`src/rtl/cpu_trace_buffer_if.sv`:
```
// Bundle of trace-capture, read-back and status signals between a CPU/debug
// host (master) and the trace buffer (slave).
interface cpu_trace_buffer_if #(
    parameter int ADDR_W = 6,
    parameter int DATA_W = 40
);
    logic              arm;
    logic              mode;
    logic              sample_valid;
    logic [DATA_W-1:0] sample_data;
    logic              trigger;
    logic              rd_en;
    logic [ADDR_W-1:0] rd_addr;
    logic [DATA_W-1:0] rd_data;
    logic              rd_valid;
    logic [1:0]        state;
    logic [ADDR_W:0]   count;
    logic [ADDR_W:0]   trig_pos;
    logic              overflow;
    logic              done;

    modport master (
        output arm, mode, sample_valid, sample_data, trigger, rd_en, rd_addr,
        input  rd_data, rd_valid, state, count, trig_pos, overflow, done
    );

    modport slave (
        input  arm, mode, sample_valid, sample_data, trigger, rd_en, rd_addr,
        output rd_data, rd_valid, state, count, trig_pos, overflow, done
    );
endinterface

```
`src/rtl/cpu_trace_buffer.sv`:
```
// Circular execution-trace capture with pre/post-trigger windowing and
// oldest-first registered read-back.
module cpu_trace_buffer #(
    parameter int ADDR_W    = 6,
    parameter int DATA_W    = 40,
    parameter int POST_TRIG = 8
) (
    input  logic                clk,
    input  logic                rst_n,
    cpu_trace_buffer_if.slave   bus
);
    localparam int DEPTH = 1 << ADDR_W;
    localparam logic [ADDR_W:0]   FULL_C  = DEPTH[ADDR_W:0];
    localparam logic [ADDR_W:0]   CNT_ONE = {{ADDR_W{1'b0}}, 1'b1};
    localparam logic [ADDR_W-1:0] PTR_ONE = CNT_ONE[ADDR_W-1:0];
    localparam logic [ADDR_W-1:0] POST_C  = POST_TRIG[ADDR_W-1:0];

    typedef enum logic [1:0] {
        ST_IDLE  = 2'd0,
        ST_ARMED = 2'd1,
        ST_POST  = 2'd2,
        ST_DONE  = 2'd3
    } state_e;

    logic [DATA_W-1:0] mem_q [DEPTH];

    state_e            state_q,     state_d;
    logic [ADDR_W-1:0] wr_ptr_q,    wr_ptr_d;
    logic [ADDR_W:0]   count_q,     count_d;
    logic [ADDR_W-1:0] post_left_q, post_left_d;
    logic [ADDR_W:0]   post_cnt_q,  post_cnt_d;
    logic              mode_q,      mode_d;
    logic              overflow_q,  overflow_d;
    logic [ADDR_W:0]   trig_pos_q,  trig_pos_d;
    logic              done_q,      done_d;
    logic [DATA_W-1:0] rd_data_q,   rd_data_d;
    logic              rd_valid_q,  rd_valid_d;

    logic              wr_en_s;
    logic              full_s;
    logic [ADDR_W-1:0] rd_phys_s;

    // Next-state computation for capture FSM, counters and read port.
    always_comb begin
        state_d     = state_q;
        wr_ptr_d    = wr_ptr_q;
        count_d     = count_q;
        post_left_d = post_left_q;
        post_cnt_d  = post_cnt_q;
        mode_d      = mode_q;
        overflow_d  = overflow_q;
        rd_data_d   = rd_data_q;
        rd_valid_d  = 1'b0;

        full_s  = (count_q == FULL_C);
        wr_en_s = rst_n && !bus.arm && bus.sample_valid &&
                  ((state_q == ST_ARMED) || (state_q == ST_POST));

        // Once full, the oldest entry sits at the write pointer.
        rd_phys_s = (full_s ? wr_ptr_q : {ADDR_W{1'b0}}) + bus.rd_addr;
        if (bus.rd_en) begin
            rd_valid_d = ({1'b0, bus.rd_addr} < count_q);
            if (rd_valid_d) begin
                rd_data_d = mem_q[rd_phys_s];
            end else begin
                rd_data_d = {DATA_W{1'b0}};
            end
        end else begin
            rd_valid_d = 1'b0;
        end

        if (wr_en_s) begin
            wr_ptr_d = wr_ptr_q + PTR_ONE;
            if (full_s) begin
                overflow_d = overflow_q | ~mode_q;
            end else begin
                count_d = count_q + CNT_ONE;
            end
        end else begin
            wr_ptr_d = wr_ptr_q;
        end

        if (bus.arm) begin
            state_d     = ST_ARMED;
            wr_ptr_d    = {ADDR_W{1'b0}};
            count_d     = {(ADDR_W+1){1'b0}};
            post_left_d = {ADDR_W{1'b0}};
            post_cnt_d  = {(ADDR_W+1){1'b0}};
            overflow_d  = 1'b0;
            mode_d      = bus.mode;
        end else begin
            case (state_q)
                ST_IDLE: begin
                    state_d = ST_IDLE;
                end
                ST_ARMED: begin
                    // A same-cycle sample is pre-trigger; a full one-shot buffer wins.
                    if (mode_q && (count_d == FULL_C)) begin
                        state_d = ST_DONE;
                    end else if (bus.trigger) begin
                        post_left_d = POST_C;
                        if (POST_TRIG == 0) begin
                            state_d = ST_DONE;
                        end else begin
                            state_d = ST_POST;
                        end
                    end else begin
                        state_d = ST_ARMED;
                    end
                end
                ST_POST: begin
                    if (wr_en_s) begin
                        post_left_d = post_left_q - PTR_ONE;
                        post_cnt_d  = post_cnt_q + CNT_ONE;
                        if ((post_left_q == PTR_ONE) || (mode_q && (count_d == FULL_C))) begin
                            state_d = ST_DONE;
                        end else begin
                            state_d = ST_POST;
                        end
                    end else begin
                        state_d = ST_POST;
                    end
                end
                ST_DONE: begin
                    state_d = ST_DONE;
                end
                default: begin
                    state_d = ST_IDLE;
                end
            endcase
        end

        done_d     = (state_d == ST_DONE);
        trig_pos_d = count_d - post_cnt_d;
    end

    // Control and status registers with synchronous active-low reset.
    always_ff @(posedge clk) begin
        if (!rst_n) begin
            state_q     <= ST_IDLE;
            wr_ptr_q    <= {ADDR_W{1'b0}};
            count_q     <= {(ADDR_W+1){1'b0}};
            post_left_q <= {ADDR_W{1'b0}};
            post_cnt_q  <= {(ADDR_W+1){1'b0}};
            mode_q      <= 1'b0;
            overflow_q  <= 1'b0;
            trig_pos_q  <= {(ADDR_W+1){1'b0}};
            done_q      <= 1'b0;
            rd_data_q   <= {DATA_W{1'b0}};
            rd_valid_q  <= 1'b0;
        end else begin
            state_q     <= state_d;
            wr_ptr_q    <= wr_ptr_d;
            count_q     <= count_d;
            post_left_q <= post_left_d;
            post_cnt_q  <= post_cnt_d;
            mode_q      <= mode_d;
            overflow_q  <= overflow_d;
            trig_pos_q  <= trig_pos_d;
            done_q      <= done_d;
            rd_data_q   <= rd_data_d;
            rd_valid_q  <= rd_valid_d;
        end
    end

    // Trace RAM; contents deliberately survive reset.
    always_ff @(posedge clk) begin
        if (wr_en_s) begin
            mem_q[wr_ptr_q] <= bus.sample_data;
        end
    end

    assign bus.state    = state_q;
    assign bus.count    = count_q;
    assign bus.trig_pos = trig_pos_q;
    assign bus.overflow = overflow_q;
    assign bus.done     = done_q;
    assign bus.rd_data  = rd_data_q;
    assign bus.rd_valid = rd_valid_q;
endmodule

```
`src/flat_wrapper.sv`:
```
// flat-port wrapper written by rule: the top's interface ports become plain ports
module cpu_trace_buffer_flat 
#(
    parameter int ADDR_W    = 6,
    parameter int DATA_W    = 40,
    parameter int POST_TRIG = 8
)
  (clk, rst_n, bus_arm, bus_mode, bus_sample_valid, bus_sample_data, bus_trigger, bus_rd_en, bus_rd_addr, bus_rd_data, bus_rd_valid, bus_state, bus_count, bus_trig_pos, bus_overflow, bus_done);
  cpu_trace_buffer_if #(.ADDR_W(ADDR_W), .DATA_W(DATA_W)) bus_i ();
  input  logic clk;
  input  logic rst_n;
  input wire logic [$bits(bus_i.arm)-1:0] bus_arm;
  input wire logic [$bits(bus_i.mode)-1:0] bus_mode;
  input wire logic [$bits(bus_i.sample_valid)-1:0] bus_sample_valid;
  input wire logic [$bits(bus_i.sample_data)-1:0] bus_sample_data;
  input wire logic [$bits(bus_i.trigger)-1:0] bus_trigger;
  input wire logic [$bits(bus_i.rd_en)-1:0] bus_rd_en;
  input wire logic [$bits(bus_i.rd_addr)-1:0] bus_rd_addr;
  output wire logic [$bits(bus_i.rd_data)-1:0] bus_rd_data;
  output wire logic [$bits(bus_i.rd_valid)-1:0] bus_rd_valid;
  output wire logic [$bits(bus_i.state)-1:0] bus_state;
  output wire logic [$bits(bus_i.count)-1:0] bus_count;
  output wire logic [$bits(bus_i.trig_pos)-1:0] bus_trig_pos;
  output wire logic [$bits(bus_i.overflow)-1:0] bus_overflow;
  output wire logic [$bits(bus_i.done)-1:0] bus_done;
  assign bus_i.arm = bus_arm;
  assign bus_i.mode = bus_mode;
  assign bus_i.sample_valid = bus_sample_valid;
  assign bus_i.sample_data = bus_sample_data;
  assign bus_i.trigger = bus_trigger;
  assign bus_i.rd_en = bus_rd_en;
  assign bus_i.rd_addr = bus_rd_addr;
  assign bus_rd_data = bus_i.rd_data;
  assign bus_rd_valid = bus_i.rd_valid;
  assign bus_state = bus_i.state;
  assign bus_count = bus_i.count;
  assign bus_trig_pos = bus_i.trig_pos;
  assign bus_overflow = bus_i.overflow;
  assign bus_done = bus_i.done;
  cpu_trace_buffer #(.ADDR_W(ADDR_W), .DATA_W(DATA_W), .POST_TRIG(POST_TRIG)) u_core (.clk(clk), .rst_n(rst_n), .bus(bus_i));
endmodule
```
`config.mk`:
```
export PLATFORM = asap7
export DESIGN_NAME = cpu_trace_buffer_flat
export DESIGN_NICKNAME = d
export VERILOG_FILES = /design/src/rtl/cpu_trace_buffer_if.sv /design/src/rtl/cpu_trace_buffer.sv /design/src/flat_wrapper.sv
export SDC_FILE = /design/constraint.sdc
export NUM_CORES = 2
export LEC_CHECK = 0
export ABC_CLOCK_PERIOD_IN_PS = 770
export BUFFER_PORTS_ARGS = -buffer_cell BUFx2_ASAP7_75t_R
export CORE_ASPECT_RATIO = 0.7
export CORE_MARGIN = 2
export CORE_UTILIZATION = 40
export CORNER = TC
export CTS_CLUSTER_SIZE = 40
export DETAILED_ROUTE_END_ITERATION = 7
export HOLD_SLACK_MARGIN = 3.0
export MAX_ROUTING_LAYER = M5
export PLACE_DENSITY = 0.66
export SYNTH_ARGS = -nofsm -noshare
export SYNTH_HDL_FRONTEND = slang
export SYNTH_SLANG_ARGS = --single-unit
```
`constraint.sdc`:
```
# times in ps, capacitances in fF
create_clock -name clk -period 770 [get_ports clk]
set_input_delay 115.5 -clock clk [delete_from_list [all_inputs] [get_ports clk]]
set_output_delay 115.5 -clock clk [all_outputs]
set_load 3 [all_outputs]
```
`asap7_excerpts/config.mk`:
```
# Excerpt of asap7/config.mk
# A value set with ?= is a default, which the design's own settings replace.
export DONT_USE_CELLS          = *x1p*_ASAP7* *xp*_ASAP7*
export DONT_USE_CELLS          += SDF* ICG*
export IO_PLACER_H             ?= M4
export IO_PLACER_V             ?= M5
export MIN_ROUTING_LAYER       ?= M2
export MIN_CLK_ROUTING_LAYER   ?= M4
export MAX_ROUTING_LAYER       ?= M7
```
`asap7_excerpts/tech.lef`:
```
# Excerpt of asap7/lef/asap7_tech_1x_201209.lef
LAYER M1
  TYPE ROUTING ;
  DIRECTION VERTICAL ;
  PITCH 0.036 ;
  WIDTH 0.018 ;
END M1
LAYER M2
  TYPE ROUTING ;
  DIRECTION HORIZONTAL ;
  WIDTH 0.018 ;
  PITCH 0.045 0.036 ;
END M2
LAYER M3
  TYPE ROUTING ;
  DIRECTION VERTICAL ;
  PITCH 0.036 ;
  WIDTH 0.018 ;
END M3
LAYER M4
  TYPE ROUTING ;
  DIRECTION HORIZONTAL ;
  PITCH 0.048 ;
  WIDTH 0.024 ;
END M4
LAYER M5
  TYPE ROUTING ;
  DIRECTION VERTICAL ;
  PITCH 0.048 ;
  WIDTH 0.024 ;
END M5
LAYER M6
  TYPE ROUTING ;
  DIRECTION HORIZONTAL ;
  PITCH 0.064 ;
  WIDTH 0.032 ;
END M6
LAYER M7
  TYPE ROUTING ;
  DIRECTION VERTICAL ;
  PITCH 0.064 ;
  WIDTH 0.032 ;
  TYPE ROUTING ;
  DIRECTION VERTICAL ;
END M7
# Excerpt of asap7/lef/asap7sc7p5t_28_R_1x_220121a.lef
SITE asap7sc7p5t
  CLASS CORE ;
  SIZE 0.054 BY 0.270 ;
END asap7sc7p5t
```
`asap7_excerpts/setRC.tcl`:
```
# Excerpt of asap7/setRC.tcl
# kohm/um and fF/um, for estimates until the routed wires are extracted.
set_layer_rc -layer M2 -resistance 4.62311E-02 -capacitance 1.84542E-01
set_layer_rc -layer M3 -resistance 3.63251E-02 -capacitance 1.53955E-01
set_layer_rc -layer M4 -resistance 2.03083E-02 -capacitance 1.89434E-01
set_layer_rc -layer M5 -resistance 1.93005E-02 -capacitance 1.71593E-01
set_layer_rc -layer M6 -resistance 1.18619E-02 -capacitance 1.76146E-01
set_layer_rc -layer M7 -resistance 1.25311E-02 -capacitance 1.47030E-01
set_wire_rc -signal -resistance 3.23151E-02 -capacitance 1.73323E-01
set_wire_rc -clock -resistance 5.13971E-02 -capacitance 1.44549E-01
```
`asap7_excerpts/cells.lib`:
```
/* An excerpt, not the whole library; the values are those that the flow read. It holds, for a
   selection of cell families, the type with the most total area after synthesis. Some cells of the
   worst setup path after synthesis are included. Some of that path's arcs have their delay table,
   in full. All files have the units and conditions of the first. Everything else is left out. */
/* asap7/lib/NLDM/asap7sc7p5t_AO_RVT_TT_nldm_211120.lib.gz */
library (asap7sc7p5t_AO_RVT_TT_nldm_211120) {
  delay_model : table_lookup;
  capacitive_load_unit (1,ff);
  leakage_power_unit : "1pW";
  time_unit : "1ps";
  voltage_unit : "1V";
  nom_temperature : 25;
  nom_voltage : 0.7;
  operating_conditions (PVT_0P7V_25C) {
    process : 1;
    temperature : 25;
    voltage : 0.7;
  }
  cell (AO21x1_ASAP7_75t_R) {
    area : 0.08748;
    leakage_power () {
      value : 121.333;
    }
    pin (Y) {
      direction : output;
      function : "(A1 * A2) + (B)";
    }
    pin (A1) {
      direction : input;
      capacitance : 0.556025;
    }
    pin (A2) {
      direction : input;
      capacitance : 0.57002;
    }
    pin (B) {
      direction : input;
      capacitance : 0.570737;
    }
  }
}
/* asap7/lib/NLDM/asap7sc7p5t_SEQ_RVT_TT_nldm_220123.lib */
library (asap7sc7p5t_SEQ_RVT_TT_nldm_220123) {
  lu_table_template (delay_template_7x7) {
    variable_1 : input_net_transition;
    variable_2 : total_output_net_capacitance;
  }
  cell (DFFHQNx1_ASAP7_75t_R) {
    area : 0.2916;
    leakage_power () {
      value : 229.737;
    }
    pin (QN) {
      direction : output;
      function : "IQN";
      timing () {
        related_pin : "CLK";
        timing_sense : non_unate;
        timing_type : rising_edge;
        cell_rise (delay_template_7x7) {
          index_1 ("5, 10, 20, 40, 80, 160, 320");
          index_2 ("0.72, 1.44, 2.88, 5.76, 11.52, 23.04, 46.08");
          values ( \
            "46.8856, 51.7585, 59.6949, 73.0025, 96.6372, 142.289, 233.065", \
            "48.6113, 53.4897, 61.4278, 74.7336, 98.3684, 144.016, 234.801", \
            "51.8696, 56.7494, 64.6866, 77.9935, 101.628, 147.28, 238.056", \
            "57.2704, 62.1524, 70.0953, 83.3979, 107.046, 152.682, 243.462", \
            "64.7174, 69.5804, 77.5282, 90.8352, 114.478, 160.117, 250.894", \
            "74.8327, 79.7006, 87.6505, 100.964, 124.6, 170.263, 261.046", \
            "88.0252, 92.9301, 100.866, 114.184, 137.832, 183.475, 274.383" \
          );
        }
      }
    }
    pin (CLK) {
      direction : input;
      capacitance : 0.474736;
    }
    pin (D) {
      direction : input;
      capacitance : 0.558822;
    }
    ff (IQN,IQNN) {
      clocked_on : "CLK";
      next_state : "!D";
    }
  }
}
/* asap7/lib/NLDM/asap7sc7p5t_SIMPLE_RVT_TT_nldm_211120.lib.gz */
library (asap7sc7p5t_SIMPLE_RVT_TT_nldm_211120) {
  lu_table_template (delay_template_7x7_x1) {
    variable_1 : input_net_transition;
    variable_2 : total_output_net_capacitance;
  }
  cell (NOR2x1_ASAP7_75t_R) {
    area : 0.08748;
    leakage_power () {
      value : 82.0628;
    }
    pin (Y) {
      direction : output;
      function : "(!A * !B)";
    }
    pin (A) {
      direction : input;
      capacitance : 1.00136;
    }
    pin (B) {
      direction : input;
      capacitance : 1.01718;
    }
  }
  cell (OR3x1_ASAP7_75t_R) {
    area : 0.08748;
    pin (Y) {
      direction : output;
      function : "(A) + (B) + (C)";
      timing () {
        related_pin : "B";
        timing_sense : positive_unate;
        timing_type : combinational;
        cell_fall (delay_template_7x7_x1) {
          index_1 ("5, 10, 20, 40, 80, 160, 320");
          index_2 ("0.72, 1.44, 2.88, 5.76, 11.52, 23.04, 46.08");
          values ( \
            "27.4302, 31.0292, 36.947, 47.2419, 66.3424, 103.807, 178.462", \
            "28.5706, 32.1562, 38.094, 48.3869, 67.5059, 104.964, 179.622", \
            "30.9661, 34.5532, 40.4876, 50.7821, 69.9154, 107.366, 182.025", \
            "35.4464, 39.0772, 45.0603, 55.3883, 74.5117, 111.955, 186.613", \
            "42.1911, 46.0072, 52.2006, 62.8343, 82.1971, 119.682, 194.327", \
            "52.2049, 56.285, 62.7755, 73.5906, 93.0974, 131.046, 205.641", \
            "67.7803, 72.1708, 79.2073, 90.3937, 110.074, 147.822, 223.104" \
          );
        }
      }
    }
    pin (A) {
      direction : input;
      capacitance : 0.591509;
    }
    pin (B) {
      direction : input;
      capacitance : 0.553062;
    }
    pin (C) {
      direction : input;
      capacitance : 0.553348;
    }
  }
}
```
; Word level (Yosys, flattened, before mapping)
; Memories as Yosys holds them, arrays and structs flattened.
; Cells that the tools add are included.
[totals]
register_bits = 79
ramBits = 2560
in_bits = 53
output_inout_bits = 59
word_cells = 65
memories = 1
[op_classes]
addsub = 6
magnitude_cmp = 1
n_eq_ne = 10
muxes = 20
bitwise_logic = 3
reduce_logical = 13
[mem_list]
columns = memory, depth, word_bits, rd, rd_clocked_by_memory_dff, wr, line_no
row1 = u_core.mem_q, 64, 40, 1, 0, 1, cpu_trace_buffer.sv:25  ; logic [DATA_W-1:0] mem_q [DEPTH];
[op_table]
columns = operator, n
row1 = 2-to-1 mux 7 bit, 6
row2 = 2-to-1 mux 40 bit, 1
row3 = 2-to-1 mux 6 bit, 4
row4 = "adder 7 x 1 -> 7 bit, second input constant", 2
row5 = "equality test 7 bit, second input constant", 2
row6 = one-hot mux 6 bit (2 select lines), 1
row7 = one-hot mux 2 bit (4 select lines), 1
row8 = less-than comparator 6 x 7 -> 1 bit, 1
row9 = subtractor 7 bit, 1
row10 = "adder 6 x 1 -> 6 bit, second input constant", 1
row11 = adder 6 bit, 1
row12 = "equality test 2 bit, second input constant", 3
row13 = "equality test 6 x 1 -> 1 bit, second input constant", 1
row14 = 2-to-1 mux 2 bit, 3
row15 = "subtractor 6 x 1 -> 6 bit, second input constant", 1
row16 = logical AND 1 bit, 4
row17 = 2-to-1 mux 1 bit, 4
row18 = "!= test 2 bit, second input constant", 2
row19 = AND reduction 2 bit, 2
row20 = AND reduction 4 bit, 1
row21 = "equality test 2 x 1 -> 1 bit, second input constant", 1
row22 = logical NOT 2 bit, 1
row23 = logical OR 1 bit, 2
row24 = "!= test 2 x 1 -> 1 bit, second input constant", 1
row25 = 5 further kinds, 6

; Depth between registers and ports, before layout
[logic_depth]
depth_word = 13
depth_mapped = 20
ltp_nobuf = 17

; Worst setup path after synthesis
; No wires, ideal clock.
[synth_timing]
kind = reg-to-reg
from = reg u_core.count_q[1] (netlist: u_core.bus.count[1])
to = reg u_core.rd_data_q[37] (netlist: u_core.bus.rd_data[37])
t_arrival_ps = 630.8
t_required_ps = 748.5
setup_slack_ps = 117.7
stages_incl_launch_ff = 21
period_less_slack_ps = 652.3
cell_sequence = DFFHQNx1 BUFx2 NAND2x1 OR5x1 OR3x1 FAx1 OA22x2 AO22x1 AO32x1 INVx1 FAx1 BUFx2 INVx1 BUFx2 NAND2x1 BUFx2 AO221x1 AO21x1 AND4x1 OR3x1 NAND3x1
[synth_between]
elab_chain_len = 5
elab_cells_between_ends = 6
[synth_rtl]
columns = element, line_no
row1 = start: declaration, cpu_trace_buffer.sv:29  ; logic [ADDR_W:0] count_q, count_d;
row2 = start signal: assignment, cpu_trace_buffer.sv:142  ; count_q <= {(ADDR_W+1){1'b0}};
row3 = start signal: assignment, cpu_trace_buffer.sv:154  ; count_q <= count_d;
row4 = equality test 7 bit, cpu_trace_buffer.sv:55  ; full_s = (count_q == FULL_C);
row5 = 2-to-1 mux 6 bit, cpu_trace_buffer.sv:60  ; rd_phys_s = (full_s ? wr_ptr_q : {ADDR_W{1'b0}}) + bus.rd_addr;
row6 = adder 6 bit, cpu_trace_buffer.sv:60
row7 = memory (64 x 40 bit), --
row8 = 2-to-1 mux 40 bit *, cpu_trace_buffer.sv:63  ; if (rd_valid_d) begin
row9 = end signal: assignment, cpu_trace_buffer.sv:149  ; rd_data_q <= {DATA_W{1'b0}};
row10 = end signal: assignment, cpu_trace_buffer.sv:161  ; rd_data_q <= rd_data_d;
row11 = end: declaration, cpu_trace_buffer.sv:36  ; logic [DATA_W-1:0] rd_data_q, rd_data_d;
; Mark *: on every way between the ends. The rest lies on a longest branch, timed or not.
; A chain may end at the register's enable or synchronous reset.

; Worst setup path in the final report
[layout_timing]
from = reg u_core.count_q[2] (netlist: u_core.bus.count[2])
to = reg u_core.rd_data_q[16] (netlist: u_core.bus.rd_data[16])
; The elaborated chain is that of the path after synthesis.

; Cells and area after synthesis, for the excerpt's cell types
[synth_cells_by_type]
columns = cell_type, n, area_um2
row1 = DFFHQNx1, 2639, 769.532
row2 = AO21x1, 3005, 262.877
row3 = NOR2x1, 1961, 171.548
row4 = OR3x1, 468, 40.941
row5 = types not in the excerpt (44), 5492, 511.466
row6 = all cells, 13565, 1756.365

; Slew, load and delay along the worst setup path after synthesis
; No wires, ideal clock.
[synth_path_start]
kind = reg-to-reg
launch_clk_at_ps = 0.0
[synth_arcs]
columns = cell_type, pins, edges, in_slew_ps, output_load_fF, cell_delay_ps
row1 = DFFHQNx1, CLK -> QN, rise -> rise, 0.0, 0.53, 43.9
row2 = BUFx2, A -> Y, rise -> rise, 16.1, 5.84, 30.5
row3 = NAND2x1, B -> Y, rise -> fall, 29.3, 3.65, 22.6
row4 = OR5x1, E -> Y, fall -> fall, 29.5, 2.65, 60.6
row5 = OR3x1, C -> Y, fall -> fall, 30.2, 2.00, 38.9
row6 = FAx1, B -> CON, fall -> rise, 20.6, 3.18, 45.1
row7 = OA22x2, A1 -> Y, rise -> rise, 73.9, 0.40, 36.9
row8 = AO22x1, A2 -> Y, rise -> rise, 9.6, 0.40, 21.2
row9 = AO32x1, B2 -> Y, rise -> rise, 10.7, 0.62, 23.4
row10 = INVx1, A -> Y, rise -> fall, 13.5, 2.00, 13.2
row11 = FAx1, B -> CON, fall -> rise, 16.4, 0.94, 25.8
row12 = FAx1, CON -> SN, rise -> fall, 37.8, 0.53, 16.6
row13 = BUFx2, A -> Y, fall -> fall, 23.2, 4.76, 31.3
row14 = INVx1, A -> Y, fall -> rise, 20.6, 2.51, 19.9
row15 = BUFx2, A -> Y, rise -> rise, 26.4, 5.67, 33.1
row16 = NAND2x1, B -> Y, rise -> fall, 28.7, 2.46, 18.5
row17 = BUFx2, A -> Y, fall -> fall, 22.7, 6.74, 34.6
row18 = AO221x1, C -> Y, fall -> fall, 27.0, 0.57, 33.9
row19 = AO21x1, B -> Y, fall -> fall, 11.3, 0.54, 21.6
row20 = AND4x1, B -> Y, fall -> fall, 8.9, 0.55, 15.6
row21 = OR3x1, B -> Y, fall -> fall, 7.6, 1.29, 30.9
row22 = NAND3x1, A -> Y, fall -> rise, 16.1, 0.56, 12.7
[synth_path_end]
t_arrival_ps = 630.8
t_required_ps = 748.5
setup_slack_ps = 117.7

==> impl_metrics.json <==
{
  "die_h_um": 59.44,
  "die_w_um": 83.20,
  "post-route-util_pct": 41.62,
  "std_cell_rows": 204,
  "yosys.area.top_type": "DFFHQNx1",
  "dpl.hpwl_mm": 35.93,
  "yosysWarnings": 1,
  "grtUsageTotal_pct": 17.21,
  "hold_path_class": "in -> reg",
  "critical_path.max_fanout": 16,
  "boundaryPins": 112,
  "final.min_clock_period_ps": 759.0,
  "antennaDiodeCount": 0,
  "avgViaCountPerCell": 9.760,
  "dominantRegCellSynth": "DFFHQNx1",
  "slew_headroom_pct": -8.326,
  "cts_tree": "done",
  "async_flop_share_pct": 0,
  "hold_violations": 0,
  "r2r-start": "u_core.bus.count[2]",
  "endpoint_kind": "register",
  "path_cells": "INVx2 > OR5x1 > OR3x1 > FAx1 > OA22x2 > AO22x1 > AO32x1 > INVx1 > FAx1 > BUFx6f > INVx4 > AND2x2 > OA211x2 > OR3x1 > NOR2x1 > AO221x1",
  "critical_path.max_stage_delay_ps": 79,
  "required_ps": 881,
  "synth.top_cells.by_area": "DFFHQNx1 44%, AO21x1 15%, NOR2x1 9.8%, BUFx2 6.1%, AND3x1 5.2%",
  "period_share_pct": 98.58,
  "path_clk_slew_ps": 18,
  "clock.fmax_ghz": 1.317,
  "synth-seq-cells": 2639,
  "drt-m2-wl_mm": 21.89,
  "synth-seq-area-share_pct": 43.81,
  "whs_ps": 35.56,
  "wl_m3_mm": 25.58,
  "core_mm2": 0.004357,
  "skew_ps": 15.69,
  "overflow": 0,
  "vias": 133669,
  "dieArea_mm2": 0.004945,
  "path_buf_inv": 4,
  "crit_slowest_cell": "OA211x2",
  "violations": "max-slew violations",
  "crit_arrival_ps": 870,
  "syn_area_mm2": 0.001756,
  "area_delta_synth_final_pct": 3.246,
  "status": "finished, violations left",
  "grt_start_max_net_pins": 129,
  "synth_common_cells": "3005 x AO21x1, 2639 x DFFHQNx1, 1961 x NOR2x1, 1460 x BUFx2, 1043 x AND3x1",
  "cts_resized": 0,
  "hold_path.startpoint": "bus_sample_data[37]",
  "cts_buffers": 141,
  "htree_num_levels": 4,
  "globalplace.congestion": 0.6955,
  "cp-startpoint": "u_core.bus.count[2]",
  "maxCapViolations": 0,
  "ant_nets": 0,
  "drt-total-wl_mm": 57.59,
  "wl_per_cell_um": 4.205,
  "setup_viol_count_final": 0,
  "power.leakage_nw": 1809,
  "cellPowerDensity_mw_per_mm2": 4552,
  "syn-num-nets": 13622,
  "synth_top_area_share_pct": 43.81,
  "postSynthAreaPerCell_um2": 0.1295,
  "clk_path_buf_depth": 4,
  "path_delay_family": "simple AND/OR/NAND/NOR gates",
  "port-buffer-count": 111,
  "cts_root_buf": "BUFx16f",
  "drt_iter0_markers": 4051,
  "insertion_delay_ps": 133,
  "path_class": "reg -> reg",
  "drc": 0,
  "tightest_slew_ps": 346.6,
  "synth_cell_types": 48,
  "maxSlewViolCount": 74,
  "grt_pass1_vias": 104517,
  "rsz0062_at_grt": "no",
  "worstSetupStartpointType": "register",
  "ir_drop_uv": 2412,
  "grt_pass1_wl_mm": 78.11,
  "start_util_pct": 40.31,
  "yosysMostFrequentCell": "AO21x1",
  "wl_m4_mm": 9.346,
  "syn-instance-count": 13565,
  "cts_sinks": 2639,
  "layout-drive-gt1-share_pct": 18.51,
  "top_layer": "M5",
  "final_nets": 12939,
  "dr.pass1.iters": 6,
  "setup-tns-final_ps": 0
}
[registers in the layout, summed over array words and instances (netlist names)]
| register | flops |
|---|---|
| u_core.bus.rd_data | 40 |
| u_core.bus.done | 1 |
| u_core.post_left_q | 6 |
| u_core.post_cnt_q | 7 |
| u_core.wr_ptr_q | 6 |
| u_core.mem_q | 2560 |
| u_core.bus.rd_valid | 1 |
| u_core.bus.trig_pos | 7 |
| u_core.bus.state | 2 |
| u_core.bus.overflow | 1 |
| u_core.bus.count | 7 |
| u_core.mode_q | 1 |
[kinds of logic (layout without fill, tap and decap cells)]
group,count (synthesis),after routing,share of synthesized area [%]
flip-flops,2639,2639,43.81
buffers and inverters,1619,1033,6.531
AND/OR/NAND/NOR,4601,4601,23.16
AO/OA/AOI/OAI,4669,4669,26.15
adder cells (fa/ha/maj),5,5,0.05396
XOR/XNOR,32,32,0.2922
[cells in the final DEF, fill, tap and decap left out, types with 44 or more instances in the layout]
master and instances:
OR5x1 44, BUFx24 135, OAI21x1 65, NOR2x1 1961
DFFHQNx1 2639, AND4x1 51, BUFx3 351, OR4x1 65
INVx1 128, OR3x1 468, AOI21x1 73, AND2x2 133
AO21x1 3004, OA21x2 774, BUFx2 134, BUFx6f 160
OA211x2 413, BUFx10 48, AO221x1 105, AOI211x1 101
NAND2x1 743, AND3x1 1043, OR2x2 72
[routing by layer]
| metal | vias up | GRT usage, % |
|---|---|---|
| M1 | 45354 | - |
| M2 | 75656 | 34.01 |
| M3 | 11975 | 24.75 |
| M4 | 684 | 4.775 |
| M5 | 0 | 1.167 |
| M6 | 0 | - |
| M7 | - | - |
[worst reg2reg max path: cells and delay by family, from the launching register on]
kind / cells / stage delay (ps)
DFF: 1 / 72
and+or+nand+nor: 5 / 231
adders and majority gates: 2 / 101
AOI/OAI and AO/OA: 5 / 214
buffers and inverters: 4 / 123
[power by group]
| group | internal [mW] | switching (mW) |
|---|---|---|
| logic | 0.202 | 0.347 |
| clock network | 2.11 | 1.51 |
| registers | 4.08 | 0.0155 |
[worst paths after layout]
path	cells past startpoint	endpoint	slack, ps
worst max-delay path	16	u_core.bus.rd_data[16]	11
worst min-delay path	2	u_core.mem_q[60][37]	36
worst max register to register	16	u_core.bus.rd_data[16]	11
worst min register to register	1	u_core.mem_q[10][13]	53
[final cells by class]
type                       instances  area, um^2
clock buffer                     202       71.63
inverter                         134       6.051
multi-input combinational       9307       872.1
clock inverter                    38       4.768
sequential                      2639       769.5
tap                              717       20.91
fill                           20558        2544
timing repair buffer             659       68.34
[through the flow]
step           area (um^2)  instances  power [mW]  worst slack (ps)
2_1_floorplan         1756      13565       4.657             117.7
3_3_place_gp          1736      13444       4.769             36.14
3_5_place_dp          1736      13444       4.768             42.40
4_1_cts               1813      13696       8.224             37.52
5_1_grt               1813      13696       8.348             9.796
6_report              1813      13696       8.255             10.97
[what timing repair did]
item,in CTS,in global routing
endpoints found under the hold margin,54,0
setup buffers,0,0
hold buffers,12,0
Note: power is estimated with default switching activity, not from simulation.
